### config.mk
export PLATFORM = asap7
export DESIGN_NAME = muldiv_unit_ctrl
export DESIGN_NICKNAME = d
export VERILOG_FILES = /design/src/rtl/muldiv_pkg.sv /design/src/rtl/muldiv_unit_ctrl.sv
export SDC_FILE = /design/constraint.sdc
export NUM_CORES = 1
export LEC_CHECK = 0
export BUFFER_PORTS_ARGS = -buffer_cell BUFx4_ASAP7_75t_R
export CAP_MARGIN = 5
export CORE_MARGIN = 2
export CORE_UTILIZATION = 55
export CORNER = TC
export CTS_BUF_LIST = BUFx16f_ASAP7_75t_R
export CTS_CLUSTER_SIZE = 10
export DETAILED_ROUTE_END_ITERATION = 16
export PLACE_DENSITY = 0.8
export SYNTH_ARGS = -nofsm -noshare
export SYNTH_HDL_FRONTEND = slang
export SYNTH_SLANG_ARGS = --single-unit
export TNS_END_PERCENT = 100
### constraint.sdc
# times in ps, capacitances in fF
create_clock -name clk -period 530 [get_ports clk]
set_input_delay 79.5 -clock clk [delete_from_list [all_inputs] [get_ports clk]]
set_output_delay 79.5 -clock clk [all_outputs]
set_load 1 [all_outputs]
### src/rtl/muldiv_pkg.sv
// ============================================================================
// muldiv_pkg : shared op encodings, FSM states and op-decode helpers
// Revision   : 1.0
// ============================================================================
`default_nettype none

package muldiv_pkg;

  localparam logic [2:0] OP_MUL    = 3'b000;
  localparam logic [2:0] OP_MULH   = 3'b001;
  localparam logic [2:0] OP_MULHSU = 3'b010;
  localparam logic [2:0] OP_MULHU  = 3'b011;
  localparam logic [2:0] OP_DIV    = 3'b100;
  localparam logic [2:0] OP_DIVU   = 3'b101;
  localparam logic [2:0] OP_REM    = 3'b110;
  localparam logic [2:0] OP_REMU   = 3'b111;

  typedef enum logic [1:0] {
    ST_IDLE = 2'd0,
    ST_CALC = 2'd1,
    ST_FIX  = 2'd2,
    ST_DONE = 2'd3
  } state_t;

  function automatic logic is_div(input logic [2:0] op);
    return op[2];
  endfunction

  function automatic logic rs1_signed(input logic [2:0] op);
    return (op == OP_MULH) || (op == OP_MULHSU) || (op == OP_DIV) || (op == OP_REM);
  endfunction

  function automatic logic rs2_signed(input logic [2:0] op);
    return (op == OP_MULH) || (op == OP_DIV) || (op == OP_REM);
  endfunction

endpackage

`default_nettype wire

### src/rtl/muldiv_unit_ctrl.sv
// ============================================================================
// muldiv_unit_ctrl : RV32M sequencer with radix-2 shift-add multiply and
//                    restoring divide, busy/ready handshake and kill support
// Revision         : 1.0
// ============================================================================
`default_nettype none

module muldiv_unit_ctrl
  import muldiv_pkg::*;
#(
  parameter int XLEN = 32
) (
  input  logic            clk,
  input  logic            rst,
  input  logic            start,
  input  logic            kill,
  input  logic [2:0]      op,
  input  logic [XLEN-1:0] rs1_data,
  input  logic [XLEN-1:0] rs2_data,
  output logic            busy,
  output logic            ready,
  output logic [XLEN-1:0] result
);

  localparam int            CW       = (XLEN > 1) ? $clog2(XLEN) : 1;
  localparam logic [CW-1:0] LAST_CNT = CW'(XLEN - 1);
  localparam logic [XLEN-1:0] MIN_NEG = {1'b1, {(XLEN-1){1'b0}}};

  state_t              state, state_n;
  logic [2:0]          op_q;
  logic                sign_a, sign_b;
  logic [XLEN-1:0]     mag_b;
  logic [2*XLEN-1:0]   acc;
  logic [CW-1:0]       cnt;

  logic                rs1_neg, rs2_neg;
  logic [XLEN-1:0]     rs1_mag, rs2_mag;
  logic                div_zero, div_ovf;
  logic [XLEN-1:0]     special_res;
  logic [XLEN:0]       mul_sum;
  logic [2*XLEN-1:0]   mul_next;
  logic [XLEN:0]       div_trial;
  logic                div_ge;
  logic [XLEN-1:0]     div_sub;
  logic [2*XLEN-1:0]   div_next;
  logic [2*XLEN-1:0]   prod;
  logic [XLEN-1:0]     quo, rem;
  logic [XLEN-1:0]     fix_res;

  // Operand decode for the IDLE acceptance cycle
  always_comb begin
    rs1_neg  = rs1_signed(op) & rs1_data[XLEN-1];
    rs2_neg  = rs2_signed(op) & rs2_data[XLEN-1];
    rs1_mag  = rs1_neg ? -rs1_data : rs1_data;
    rs2_mag  = rs2_neg ? -rs2_data : rs2_data;
    div_zero = is_div(op) && (rs2_data == '0);
    div_ovf  = ((op == OP_DIV) || (op == OP_REM)) &&
               (rs1_data == MIN_NEG) && (rs2_data == '1);
    // op[1] separates REM/REMU from DIV/DIVU
    if (div_zero) special_res = op[1] ? rs1_data : '1;
    else          special_res = op[1] ? '0 : rs1_data;
  end

  // One iteration step; acc = {high/remainder, low/multiplier-or-quotient}
  always_comb begin
    mul_sum   = {1'b0, acc[2*XLEN-1:XLEN]} + {1'b0, mag_b};
    mul_next  = acc[0] ? {mul_sum, acc[XLEN-1:1]} : {1'b0, acc[2*XLEN-1:1]};
    div_trial = {acc[2*XLEN-1:XLEN], acc[XLEN-1]};
    div_ge    = (div_trial >= {1'b0, mag_b});
    div_sub   = div_trial[XLEN-1:0] - mag_b;
    div_next  = div_ge ? {div_sub, acc[XLEN-2:0], 1'b1}
                       : {div_trial[XLEN-1:0], acc[XLEN-2:0], 1'b0};
  end

  // Sign correction applied in FIX
  always_comb begin
    prod = (sign_a ^ sign_b) ? -acc : acc;
    quo  = acc[XLEN-1:0];
    rem  = acc[2*XLEN-1:XLEN];
    if (is_div(op_q)) begin
      if (op_q[1]) fix_res = sign_a ? -rem : rem;
      else         fix_res = (sign_a ^ sign_b) ? -quo : quo;
    end else begin
      fix_res = (op_q == OP_MUL) ? prod[XLEN-1:0] : prod[2*XLEN-1:XLEN];
    end
  end

  always_comb begin
    state_n = state;
    unique case (state)
      ST_IDLE: if (start) state_n = (div_zero || div_ovf) ? ST_DONE : ST_CALC;
      ST_CALC: if (cnt == LAST_CNT) state_n = ST_FIX;
      ST_FIX:  state_n = ST_DONE;
      ST_DONE: state_n = ST_IDLE;
      default: state_n = ST_IDLE;
    endcase
    if (kill) state_n = ST_IDLE;
  end

  always_ff @(posedge clk) begin
    if (rst) state <= ST_IDLE;
    else     state <= state_n;
  end

  always_ff @(posedge clk) begin
    if (rst) begin
      op_q   <= '0;
      sign_a <= 1'b0;
      sign_b <= 1'b0;
      mag_b  <= '0;
      acc    <= '0;
      cnt    <= '0;
      result <= '0;
    end else if (!kill) begin
      unique case (state)
        ST_IDLE: begin
          if (start) begin
            op_q   <= op;
            sign_a <= rs1_neg;
            sign_b <= rs2_neg;
            mag_b  <= rs2_mag;
            acc    <= {{XLEN{1'b0}}, rs1_mag};
            cnt    <= '0;
            if (div_zero || div_ovf) result <= special_res;
          end
        end
        ST_CALC: begin
          acc <= is_div(op_q) ? div_next : mul_next;
          cnt <= cnt + CW'(1);
        end
        ST_FIX:  result <= fix_res;
        default: ;
      endcase
    end
  end

  assign busy  = (state == ST_CALC) || (state == ST_FIX);
  assign ready = (state == ST_DONE);

endmodule

`default_nettype wire

; Word-level counts from Yosys, hierarchy flattened
; Index checks and enable logic that the tools add are counted.
; W data, S select, Z words.
[op_classes]
reduce_logical = 21
n_bitwise = 4
addsub = 8
muxes = 25
eq_ne = 13
n_lt_le_gt_ge = 1
[ops]
columns = operator, count
row1 = $mux W32, 12
row2 = $mux W64, 5
row3 = $neg A32 Y32, 4
row4 = $pmux W64 S2, 1
row5 = $eq A32 B32 Y1 const B, 2
row6 = $neg A64 Y64, 1
row7 = $pmux W32 S2, 1
row8 = $add A32 B32 Y33, 1
row9 = $ge A33 B32 Y1, 1
row10 = $logic_not A32 Y1, 1
row11 = $sub A32 B32 Y32, 1
row12 = $pmux W5 S2, 1
row13 = $logic_or A1 B1 Y1, 8
row14 = $pmux W2 S4, 1
row15 = $eq A3 B3 Y1 const B, 2
row16 = $mux W2, 3
row17 = $ne A2 B2 Y1 const B, 3
row18 = $reduce_and A3 Y1, 2
row19 = $add A5 B1 Y5 const B, 1
row20 = $eq A5 B5 Y1 const B, 1
row21 = $mux W5, 1
row22 = $eq A2 B2 Y1 const B, 2
row23 = $reduce_and A4 Y1, 1
row24 = $reduce_bool A2 Y1, 2
row25 = other kinds (11), 14
[totals]
register_bits = 140
output_inout_bits = 34
word_cells = 80

; Longest topological paths before layout
; Gate-level depths: netlist of the first run.
[logic_depth]
word_depth = 8
ltp_mapped = 14
mapped_depth_nobuf = 13

; Least setup slack after synthesis of the first run
; Ideal clock, no wire load.
[synth_path]
kind = input-to-reg
start = input rs2_data[4]
end = register result[21]
path_buffers = 2
t_arrival_ps = 496.6
cell_stages = 12
path_slack_ps = 13.0
setup_time_ps = 20.4
cell_sequence = OR5x1 OR5x1 BUFx3 OR4x1 OR3x2 OR4x1 BUFx6f OR2x2 MAJx2 OR3x1 OA211x2 NOR2x2
[synth_via]
elab_chain_len = 6
word_cells_on_any_way = 11
[synth_lines]
columns = item, line
row1 = from (decl), muldiv_unit_ctrl.sv:19  ; input logic [XLEN-1:0] rs2_data,
row2 = $logic_not A32 Y1, muldiv_unit_ctrl.sv:56  ; div_zero = is_div(op) && (rs2_data == '0);
row3 = $logic_and A1 B1 Y1, muldiv_unit_ctrl.sv:56
row4 = $mux W32, muldiv_unit_ctrl.sv:60  ; if (div_zero) special_res = op[1] ? rs1_data : '1;
row5 = $mux W32, muldiv_unit_ctrl.sv:124  ; if (div_zero || div_ovf) result <= special_res;
row6 = $mux W32, muldiv_unit_ctrl.sv:117  ; if (start) begin
row7 = $pmux W32 S2, muldiv_unit_ctrl.sv:115  ; unique case (state)
row8 = to (signal assigned), muldiv_unit_ctrl.sv:124
row9 = to (signal assigned), muldiv_unit_ctrl.sv:131  ; ST_FIX: result <= fix_res;
row10 = to (decl), muldiv_unit_ctrl.sv:22  ; output logic [XLEN-1:0] result
; Several ways; a longest one is shown, not always the timed one. The select of a mux whose other input is x is not followed.
; A chain may end at the register's enable or synchronous reset.

; Final worst setup path of the first run
[layout_path]
start = register acc[32]
end = register acc[49]
[layout_via]
elab_chain_len = 4
word_cells_on_any_way = 7
[layout_lines]
columns = item, line
row1 = from (decl), muldiv_unit_ctrl.sv:33  ; logic [2*XLEN-1:0] acc;
row2 = from (signal assigned), muldiv_unit_ctrl.sv:122  ; acc <= {{XLEN{1'b0}}, rs1_mag};
row3 = from (signal assigned), muldiv_unit_ctrl.sv:128  ; acc <= is_div(op_q) ? div_next : mul_next;
row4 = "$add A32 B32 Y33, or another cell as far along", muldiv_unit_ctrl.sv:66  ; mul_sum = {1'b0, acc[2*XLEN-1:XLEN]} + {1'b0, mag_b};
row5 = $mux W64 (on tied branches), "muldiv_unit_ctrl.sv:67, muldiv_unit_ctrl.sv:71"
row6 = $mux W64 *, muldiv_unit_ctrl.sv:128
row7 = $pmux W64 S2 *, muldiv_unit_ctrl.sv:115
; Mark *: on every way between the ends. The rest lies on a longest branch, timed or not.

==> flow_summary.json, run 1 <==
{
  "status": "completed",
  "clk_path_buf_depth": 2,
  "cts_resized": 0,
  "holdPathStages": 2,
  "root_buffer": "BUFx16f",
  "hold_viol": 0,
  "netlist_area_sq_um": 261,
  "timing.rr.start": "acc[32]",
  "postCtsSetupRepairBufs": 0,
  "yosys_warnings": 1,
  "grt_pass1_wl_microns": 10600,
  "tritoncts": "built",
  "drc_errors": 0,
  "worstPathRequired_ps": 578,
  "drive_gt1_frac": 0.515,
  "setup_violations": 0,
  "die_x_microns": 25.8,
  "std_cell_rows": 80,
  "hold_start": "kill",
  "gp_congestion": 0.609,
  "clkTransAtPathRegs_ps": 13,
  "synth_top_area_frac": 0.156,
  "initial_utilization": 0.557,
  "hpwl_microns": 5610,
  "maxCapViolCount": 0,
  "worst_pin_slew_ps": 204,
  "rsz0062_at_grt": "no",
  "max_freq_mhz": 1990,
  "cts.sinks": 140,
  "synth_most_common_cell": "AO21x1",
  "grt_usage": 0.124,
  "avgViaCountPerCell": 8.85,
  "ys_ff_latch": 140,
  "numCtsBuffers": 17,
  "crit_path_start_kind": "flop",
  "vias": 21800,
  "htreeDepth": 4,
  "fin_nets": 2367,
  "finClkSkew_ps": 7.11,
  "async_flop_share": 0,
  "hold_end": "state[0]",
  "p_leak_nw": 297,
  "critPathKind": "reg -> reg",
  "grt_max_degree": 51,
  "insertedDiodeCount": 0,
  "power_density_mw_per_mm2": 4750,
  "max_slew_margin": 0.363,
  "tns_ps": 0,
  "utilization": 0.602,
  "synthTopCellsByCount": "AO21x1, XNOR2x2, BUFx2, AND2x2, OA211x2",
  "reg2reg_to": "acc[49]",
  "min_period_ps": 503,
  "overflow": 0,
  "synth_cells": 2245,
  "wirelength_microns": 7210,
  "wl_per_cell_microns": 2.92,
  "die_height_microns": 25.8,
  "synth_area_leaders": "DFFHQNx1, XNOR2x2, AO21x1, OA211x2, AND2x2",
  "r2r_slack_ps": 27,
  "grt_pass1_vias": 19100,
  "yosysTopAreaCell": "DFFHQNx1",
  "ioPinCount": 105,
  "reg2reg_depth": 12,
  "drtAntennaViolNets": 0,
  "cp_max_fo": 15,
  "clk_latency_ps": 64,
  "hold_buffers": 0,
  "crit_arrival_ps": 552,
  "seq_area_frac_synth": 0.156,
  "peakVddDrop_uv": 4270,
  "first_iter_violations": 707,
  "port_buffers": 104,
  "period_share": 0.950,
  "postSynthAreaPerCell_sq_um": 0.116,
  "design.die.area_sq_um": 665,
  "drtPass1Iterations": 4,
  "fp.coreArea_sq_um": 469,
  "maxSlewViolCount": 0,
  "endpoint_kind": "flop",
  "synth_fp_nets": 2318,
  "synth_cell_types": 44,
  "ys.flop_type": "DFFHQNx1",
  "area_growth_pct": 8.06,
  "holdCritPathClass": "in -> reg"
}
## through the flow
| stage | setup slack (ps) | total power, mW | area [sq um] | std cells | hold WS [ps] |
|---|---|---|---|---|---|
| floorplan | 13.0 | 0.798 | 261 | 2245 | 56.4 |
| global placement | 0.639 | 0.874 | 273 | 2435 | 62.2 |
| detailed placement | 1.06 | 0.879 | 273 | 2435 | 62.9 |
| CTS | 32.6 | 1.33 | 282 | 2467 | 36.4 |
| global route | 13.8 | 1.37 | 282 | 2467 | 35.2 |
| finish | 26.6 | 1.34 | 282 | 2467 | 37.3 |
## metal layers
metal | routed length (microns) | vias to the layer above | global-route usage
M1 | - | 8057 | -
M4 | 1030 | 133 | 0.0385
M3 | 3540 | 1822 | 0.255
M6 | 0 | 0 | 0
M7 | 0 | - | 0
M5 | 201 | 2 | 0.0255
M2 | 2440 | 11800 | 0.281
## final cells by class
cell class              instances  area [sq um]
clock buffers                  21          6.74
multi-input cells            1790           201
flip-flops and latches        140          40.8
well taps                     160          4.67
clock inverters                11          2.29
fillers                      2310           187
repair buffers                226          21.8
inverters                     119          5.26
## state kept, by name, indices dropped and copies added (netlist names)
name and cells:
sign_b 1, acc 64, op_q 3, state 2, sign_a 1, result 32, mag_b 32, cnt 5
## cells by family (layout without fill, tap and decap cells)
family                     Yosys count  in the layout  share of synthesized area
AOI/OAI and AO/OA                  722            722                      0.303
DFF                                140            140                      0.156
xor gates and xnor gates           299            299                      0.184
and+or+nand+nor                    688            688                      0.240
adders and majority gates           81             81                     0.0413
buffers and inverters              315            377                     0.0753
## layout by cell type (no fill, tap or decap), types with 23 or more instances in the layout
cell type and n:
AND2x2 179, AND3x1 71, AND4x1 49, AND5x1 24
AO21x1 246, AO221x1 30, AO32x1 25, AOI211x1 23
AOI21x1 34, BUFx3 114, BUFx4 104, DFFHQNx1 139
INVx1 115, MAJx2 79, NAND2x1 138, NOR2x1 37
OA211x2 153, OA21x2 133, OAI21x1 47, OR2x2 60
OR3x1 95, XNOR2x2 227, XOR2x2 72
## worst max-delay path by stage
stage / cells past startpoint / start / endpoint / slack (ps)
2_1_floorplan: 12 / rs2_data[4] / result[21] / 13
3_3_place_gp: 11 / rs2_data[4] / mag_b[30] / 0.6
3_5_place_dp: 11 / rs2_data[4] / mag_b[30] / 1
4_1_cts: 11 / acc[32] / acc[39] / 33
5_1_grt: 12 / acc[32] / acc[49] / 14
6_report: 12 / acc[32] / acc[49] / 27
## critical path, cell delays in order (launching register included)
cell and delay [ps]:
DFFHQNx1 80, INVx1 34, NAND2x1 26, AOI221x1 31, AO21x1 45, AO21x1 40, AND5x1 29, OA211x2 46
BUFx3 39, OR3x1 36, OA211x2 38, AOI21x1 14, AO32x1 27
## power breakdown
| group | internal, mW | switching, mW |
|---|---|---|
| sequential | 0.337 | 0.0237 |
| combinational | 0.275 | 0.244 |
| clock | 0.284 | 0.177 |
No activity file was read; power rests on OpenSTA's default activity.
==> run 2, diff against run 1 <==
--- a/config.mk
+++ b/config.mk
@@ -14,6 +14,7 @@
 export CTS_CLUSTER_SIZE = 10
 export DETAILED_ROUTE_END_ITERATION = 16
 export PLACE_DENSITY = 0.8
+export REMOVE_ABC_BUFFERS = 1
 export SYNTH_ARGS = -nofsm -noshare
 export SYNTH_HDL_FRONTEND = slang
 export SYNTH_SLANG_ARGS = --single-unit
==> run 2 against run 1 <==
Total power decreased by 4.5%. Clock skew decreased by 0.38 ps. Final cell count unchanged. Hold slack got worse by 0.13 ps. Via count shrank 0.60%. Count of clock-buffer cells in the layout decreased by 2. Sequential share of layout area rose by 0.091 points. Setup slack lost 8.7 ps. Utilization fell by 0.38 points. Clock power decreased by 12%.
==> flow_summary.json, run 2 (synthesis gave the netlist of run 1 again) <==
{
  "status": "completed",
  "avgViaCountPerCell": 8.80,
  "insertedDiodeCount": 0,
  "worst_slack_ps": 18.0,
  "initial_utilization": 0.557,
  "reg2reg_depth": 12,
  "first_iter_violations": 648,
  "clk_path_buf_depth": 2,
  "drtAntennaViolNets": 0,
  "grt_pass1_vias": 18900,
  "ioPinCount": 105,
  "wl_per_cell_microns": 2.79,
  "hold_viol": 0,
  "holdCritPathClass": "in -> reg",
  "dp_cells": 2437,
  "peakVddDrop_uv": 4790,
  "layout_commonest_cell": "AO21x1",
  "maxSlewViolCount": 0,
  "design.die.area_sq_um": 665,
  "tritoncts": "built",
  "max_freq_mhz": 1950,
  "timing.rr.start": "mag_b[1]",
  "postCtsSetupRepairBufs": 0,
  "utilization": 0.598,
  "largestRegisters": "acc: 64 flops, mag_b: 32 flops, result: 32 flops",
  "multi_input_area_sq_um": 201,
  "pre_cts_ws_ps": -5.21,
  "drc_errors": 0,
  "setup_violations": 0,
  "fill_cells": 2377,
  "largest_register_ffs": 64,
  "power_density_mw_per_mm2": 4570,
  "fin_nets": 2369,
  "r2r_slack_ps": 18,
  "root_buffer": "BUFx16f",
  "final_cell_mix": "AO21x1, XNOR2x2, AND2x2",
  "grt_max_degree": 87,
  "endpoint_kind": "flop",
  "clkTransAtPathRegs_ps": 12,
  "worst_pin_slew_ps": 239,
  "die_x_microns": 25.8,
  "setup.worst_path.end": "acc[38]",
  "hpwl_microns": 5370,
  "seqCellArea_sq_um": 40.8,
  "critPathKind": "reg -> reg",
  "std_cell_rows": 80,
  "htreeDepth": 4,
  "drive_gt1_frac": 0.514,
  "fp.coreArea_sq_um": 469,
  "die_height_microns": 25.8,
  "regMostFlops": "acc",
  "gp_congestion": 0.622,
  "finalNonFillerCells": 2467,
  "p_leak_nw": 295,
  "crit_arrival_ps": 566,
  "reg2reg_to": "acc[38]",
  "grt_pass1_wl_microns": 10300,
  "period_share": 0.966,
  "crit_path_start": "mag_b[1]",
  "overflow": 0,
  "cts.sinks": 140,
  "numCtsBuffers": 17,
  "finClkSkew_ps": 6.74,
  "max_slew_margin": 0.255,
  "crit_path_start_kind": "flop",
  "rsz0062_at_grt": "no",
  "cts_resized": 0,
  "hold_buffers": 0,
  "min_period_ps": 512,
  "wirelength_microns": 6880,
  "worstPathRequired_ps": 584,
  "port_buffers": 104,
  "vias": 21700,
  "cp_max_fo": 14,
  "maxCapViolCount": 0,
  "drtPass1Iterations": 4,
  "clk_latency_ps": 64,
  "grt_usage": 0.119,
  "area_growth_pct": 7.39
}
[run 2: final cells by class]
cell class                 count  share of cell area
timing repair buffer         228              0.0782
clock buffer                  19              0.0217
tap                          160              0.0166
inverter                     119              0.0188
multi-input combinational   1790               0.715
clock inverter                11             0.00354
sequential                   140               0.146
[run 2: power by group]
group	internal [mW]	total, mW	switching, mW
combinational	0.276	0.513	0.237
clock	0.251	0.405	0.154
sequential	0.337	0.363	0.0253
[run 2: worst max-delay path: stages, from the launching register on]
cell and delay (ps):
DFFHQNx1 78, INVx1 34, OA211x2 47, AOI221x1 26
AO21x1 29, AO21x1 35, AND5x1 45, OA211x2 45
BUFx3 39, OA21x2 31, XNOR2x2 34, OA211x2 31
AO21x1 24
[run 2: metal layers]
layer	vias up	track usage	routed length [microns]
M7	-	0	0
M6	0	0	3
M5	8	0.0276	194
M4	158	0.0402	931
M3	1712	0.242	3360
M2	11800	0.267	2400
M1	8059	-	-
[run 2: worst min-delay path by stage]
stage	from	cells past startpoint	to	slack, ps
3_3_place_gp	result[0]	1	result[0]	59
2_1_floorplan	result[0]	1	result[0]	56
5_1_grt	kill	2	state[0]	35
6_report	kill	2	state[0]	37
3_5_place_dp	result[0]	1	result[0]	59
4_1_cts	kill	2	state[0]	34
[run 2: metrics by stage]
step / TNS, ps / instance area (sq um) / power, mW / hold WS (ps)
after floorplan: -25215 / 247 / 0.782 / 55.8
after global placement: -1.45 / 273 / 0.869 / 58.5
after detailed placement: -5.56 / 273 / 0.874 / 59.4
after CTS: 0 / 280 / 1.27 / 34.4
after global routing: 0 / 280 / 1.31 / 34.7
final: 0 / 280 / 1.28 / 37.2
==> run 3, diff against run 2 <==
--- a/config.mk
+++ b/config.mk
@@ -7,7 +7,8 @@
 export LEC_CHECK = 0
 export BUFFER_PORTS_ARGS = -buffer_cell BUFx4_ASAP7_75t_R
 export CAP_MARGIN = 5
-export CORE_MARGIN = 2
+export CORE_ASPECT_RATIO = 1.25
+export CORE_MARGIN = 1
 export CORE_UTILIZATION = 55
 export CORNER = TC
 export CTS_BUF_LIST = BUFx16f_ASAP7_75t_R
@@ -15,6 +16,7 @@
 export DETAILED_ROUTE_END_ITERATION = 16
 export PLACE_DENSITY = 0.8
 export REMOVE_ABC_BUFFERS = 1
+export SETUP_SLACK_MARGIN = 40.0
 export SYNTH_ARGS = -nofsm -noshare
 export SYNTH_HDL_FRONTEND = slang
 export SYNTH_SLANG_ARGS = --single-unit
==> run 3 against run 2 <==
Sequential share of layout area fell by 0.055 points. Utilization up 0.58 points. Wire length fell by 1.3%. Hold slack improved by 0.84 ps. Die area decreased by 15%. Global-route usage increased by 2.2 points. First-iteration DRC count down 6.0%. Final cell count grew 1.3%. Register-to-register slack improved by 26 ps. Combinational power increased by 1%. Clock power hardly changed. Highest routed layer is now M5.
==> flow_summary.json, run 3 (synthesis gave the netlist of run 1 again) <==
{
  "tritoncts": "built",
  "p_leak_nw": 298,
  "htreeDepth": 4,
  "crit_arrival_ps": 540,
  "finClkSkew_ps": 7.23,
  "timing.rr.start": "acc[17]",
  "grt_usage": 0.141,
  "crit_path_start_kind": "flop",
  "wirelength_microns": 6790,
  "design.die.area_sq_um": 566,
  "clk_latency_ps": 63,
  "pre_cts_ws_ps": -1.20,
  "grt_pass1_wl_microns": 10200,
  "hold_ws_ps": 38.0,
  "numCtsBuffers": 17,
  "avgViaCountPerCell": 8.61,
  "final_cell_area_sq_um": 282,
  "max_slew_margin": 0.305,
  "die_x_microns": 21.5,
  "crit_path_start": "acc[17]",
  "cp_max_fo": 6,
  "overflow": 0,
  "hold_viol": 0,
  "critPathKind": "reg -> reg",
  "regMostFlops": "acc",
  "gp_congestion": 0.689,
  "insertedDiodeCount": 0,
  "fin_nets": 2380,
  "rsz0062_at_grt": "yes",
  "utilization": 0.604,
  "root_buffer": "BUFx16f",
  "cts.sinks": 140,
  "setup_violations": 0,
  "period_share": 0.917,
  "drtPass1Iterations": 4,
  "first_iter_violations": 609,
  "placed_cell_area_sq_um": 274,
  "hpwl_microns": 5320,
  "dp_cells": 2461,
  "fill_cells": 2375,
  "largest_register_ffs": 64,
  "power_density_mw_per_mm2": 4540,
  "grt_max_degree": 76,
  "min_period_ps": 486,
  "hold_start": "kill",
  "tns_ps": 0,
  "largestRegisters": "acc: 64 flops, mag_b: 32 flops, result: 32 flops",
  "r2r_slack_ps": 44,
  "endpoint_kind": "flop",
  "finalPower_mw": 1.28,
  "peakVddDrop_uv": 3050,
  "maxSlewViolCount": 0,
  "max_freq_mhz": 2060,
  "std_cell_rows": 89,
  "maxCapViolCount": 0,
  "holdCritPathClass": "in -> reg",
  "worstPathRequired_ps": 584,
  "ioPinCount": 105,
  "clkTransAtPathRegs_ps": 12,
  "drc_errors": 0,
  "area_growth_pct": 8.03,
  "worst_pin_slew_ps": 222,
  "finalNonFillerCells": 2498,
  "hold_buffers": 0,
  "final_cell_mix": "AO21x1, XNOR2x2, AND2x2",
  "drive_gt1_frac": 0.522,
  "status": "completed",
  "fp.coreArea_sq_um": 467,
  "initial_utilization": 0.559,
  "vias": 21500,
  "grt_pass1_vias": 19300,
  "worst_slack_ps": 43.8,
  "drtAntennaViolNets": 0,
  "wl_per_cell_microns": 2.72,
  "layout_commonest_cell": "AO21x1",
  "die_height_microns": 26.4,
  "port_buffers": 104,
  "clk_path_buf_depth": 2
}
[run 3: changes by cell type in the layout (fill, tap and decap cells not counted), moves of 2 or more]
cell | previous run | this run
BUFx3 | 116 | 125
BUFx6f | 8 | 10
DFFHQNx2 | 1 | 7
INVx1 | 116 | 114
INVx2 | 8 | 13
DFFHQNx1 | 139 | 133
[run 3: final timing paths]
path | cells after the start | endpoint
worst max-delay path | 11 | result[14]
worst max register to register | 11 | result[14]
worst min-delay path | 2 | state[0]
worst min register to register | 1 | result[0]
[run 3: worst max-delay path: stages (launching register included)]
cell and delay, ps:
DFFHQNx1 73, AND3x1 45, AND4x1 47, AND4x1 45
AND4x2 46, AO21x1 30, OA21x2 26, XNOR2x2 34
AO221x1 27, OA211x2 37, OR3x1 30, OA211x2 35
[run 3: where the power goes]
group / internal, mW / switching [mW] / total, mW
combinational: 0.278 / 0.240 / 0.518
sequential: 0.337 / 0.0231 / 0.361
clock: 0.251 / 0.151 / 0.402
[run 3: layer usage]
layer / wire [microns] / vias up / part of all wire / global-route usage
M3: 3580 / 1635 / 0.53 / 0.313
M2: 2190 / 11600 / 0.32 / 0.303
M7: 0 / - / 0 / 0
M1: - / 8083 / - / -
M6: 0 / 0 / 0 / 0
M5: 190 / 0 / 0.028 / 0.0336
M4: 831 / 147 / 0.12 / 0.0314
[run 3: area by class of cell]
class / count / area [sq um] / area share
Clock buffer: 19 / 6.09 / 0.0216
Clock inverter: 13 / 0.831 / 0.00295
Inverter: 119 / 5.28 / 0.0187
Multi-Input combinational cell: 1790 / 201 / 0.712
Sequential cell: 140 / 40.9 / 0.145
Tap cell: 178 / 5.19 / 0.0184
Timing Repair Buffer: 239 / 23.0 / 0.0816
[run 3: repair_timing]
item | in CTS | in global routing
gates resized for setup | 3 | 10
endpoints found under the setup margin | 9 | 13
setup buffers | 0 | 5
pin swaps | 0 | 2
gates cloned | 0 | 0
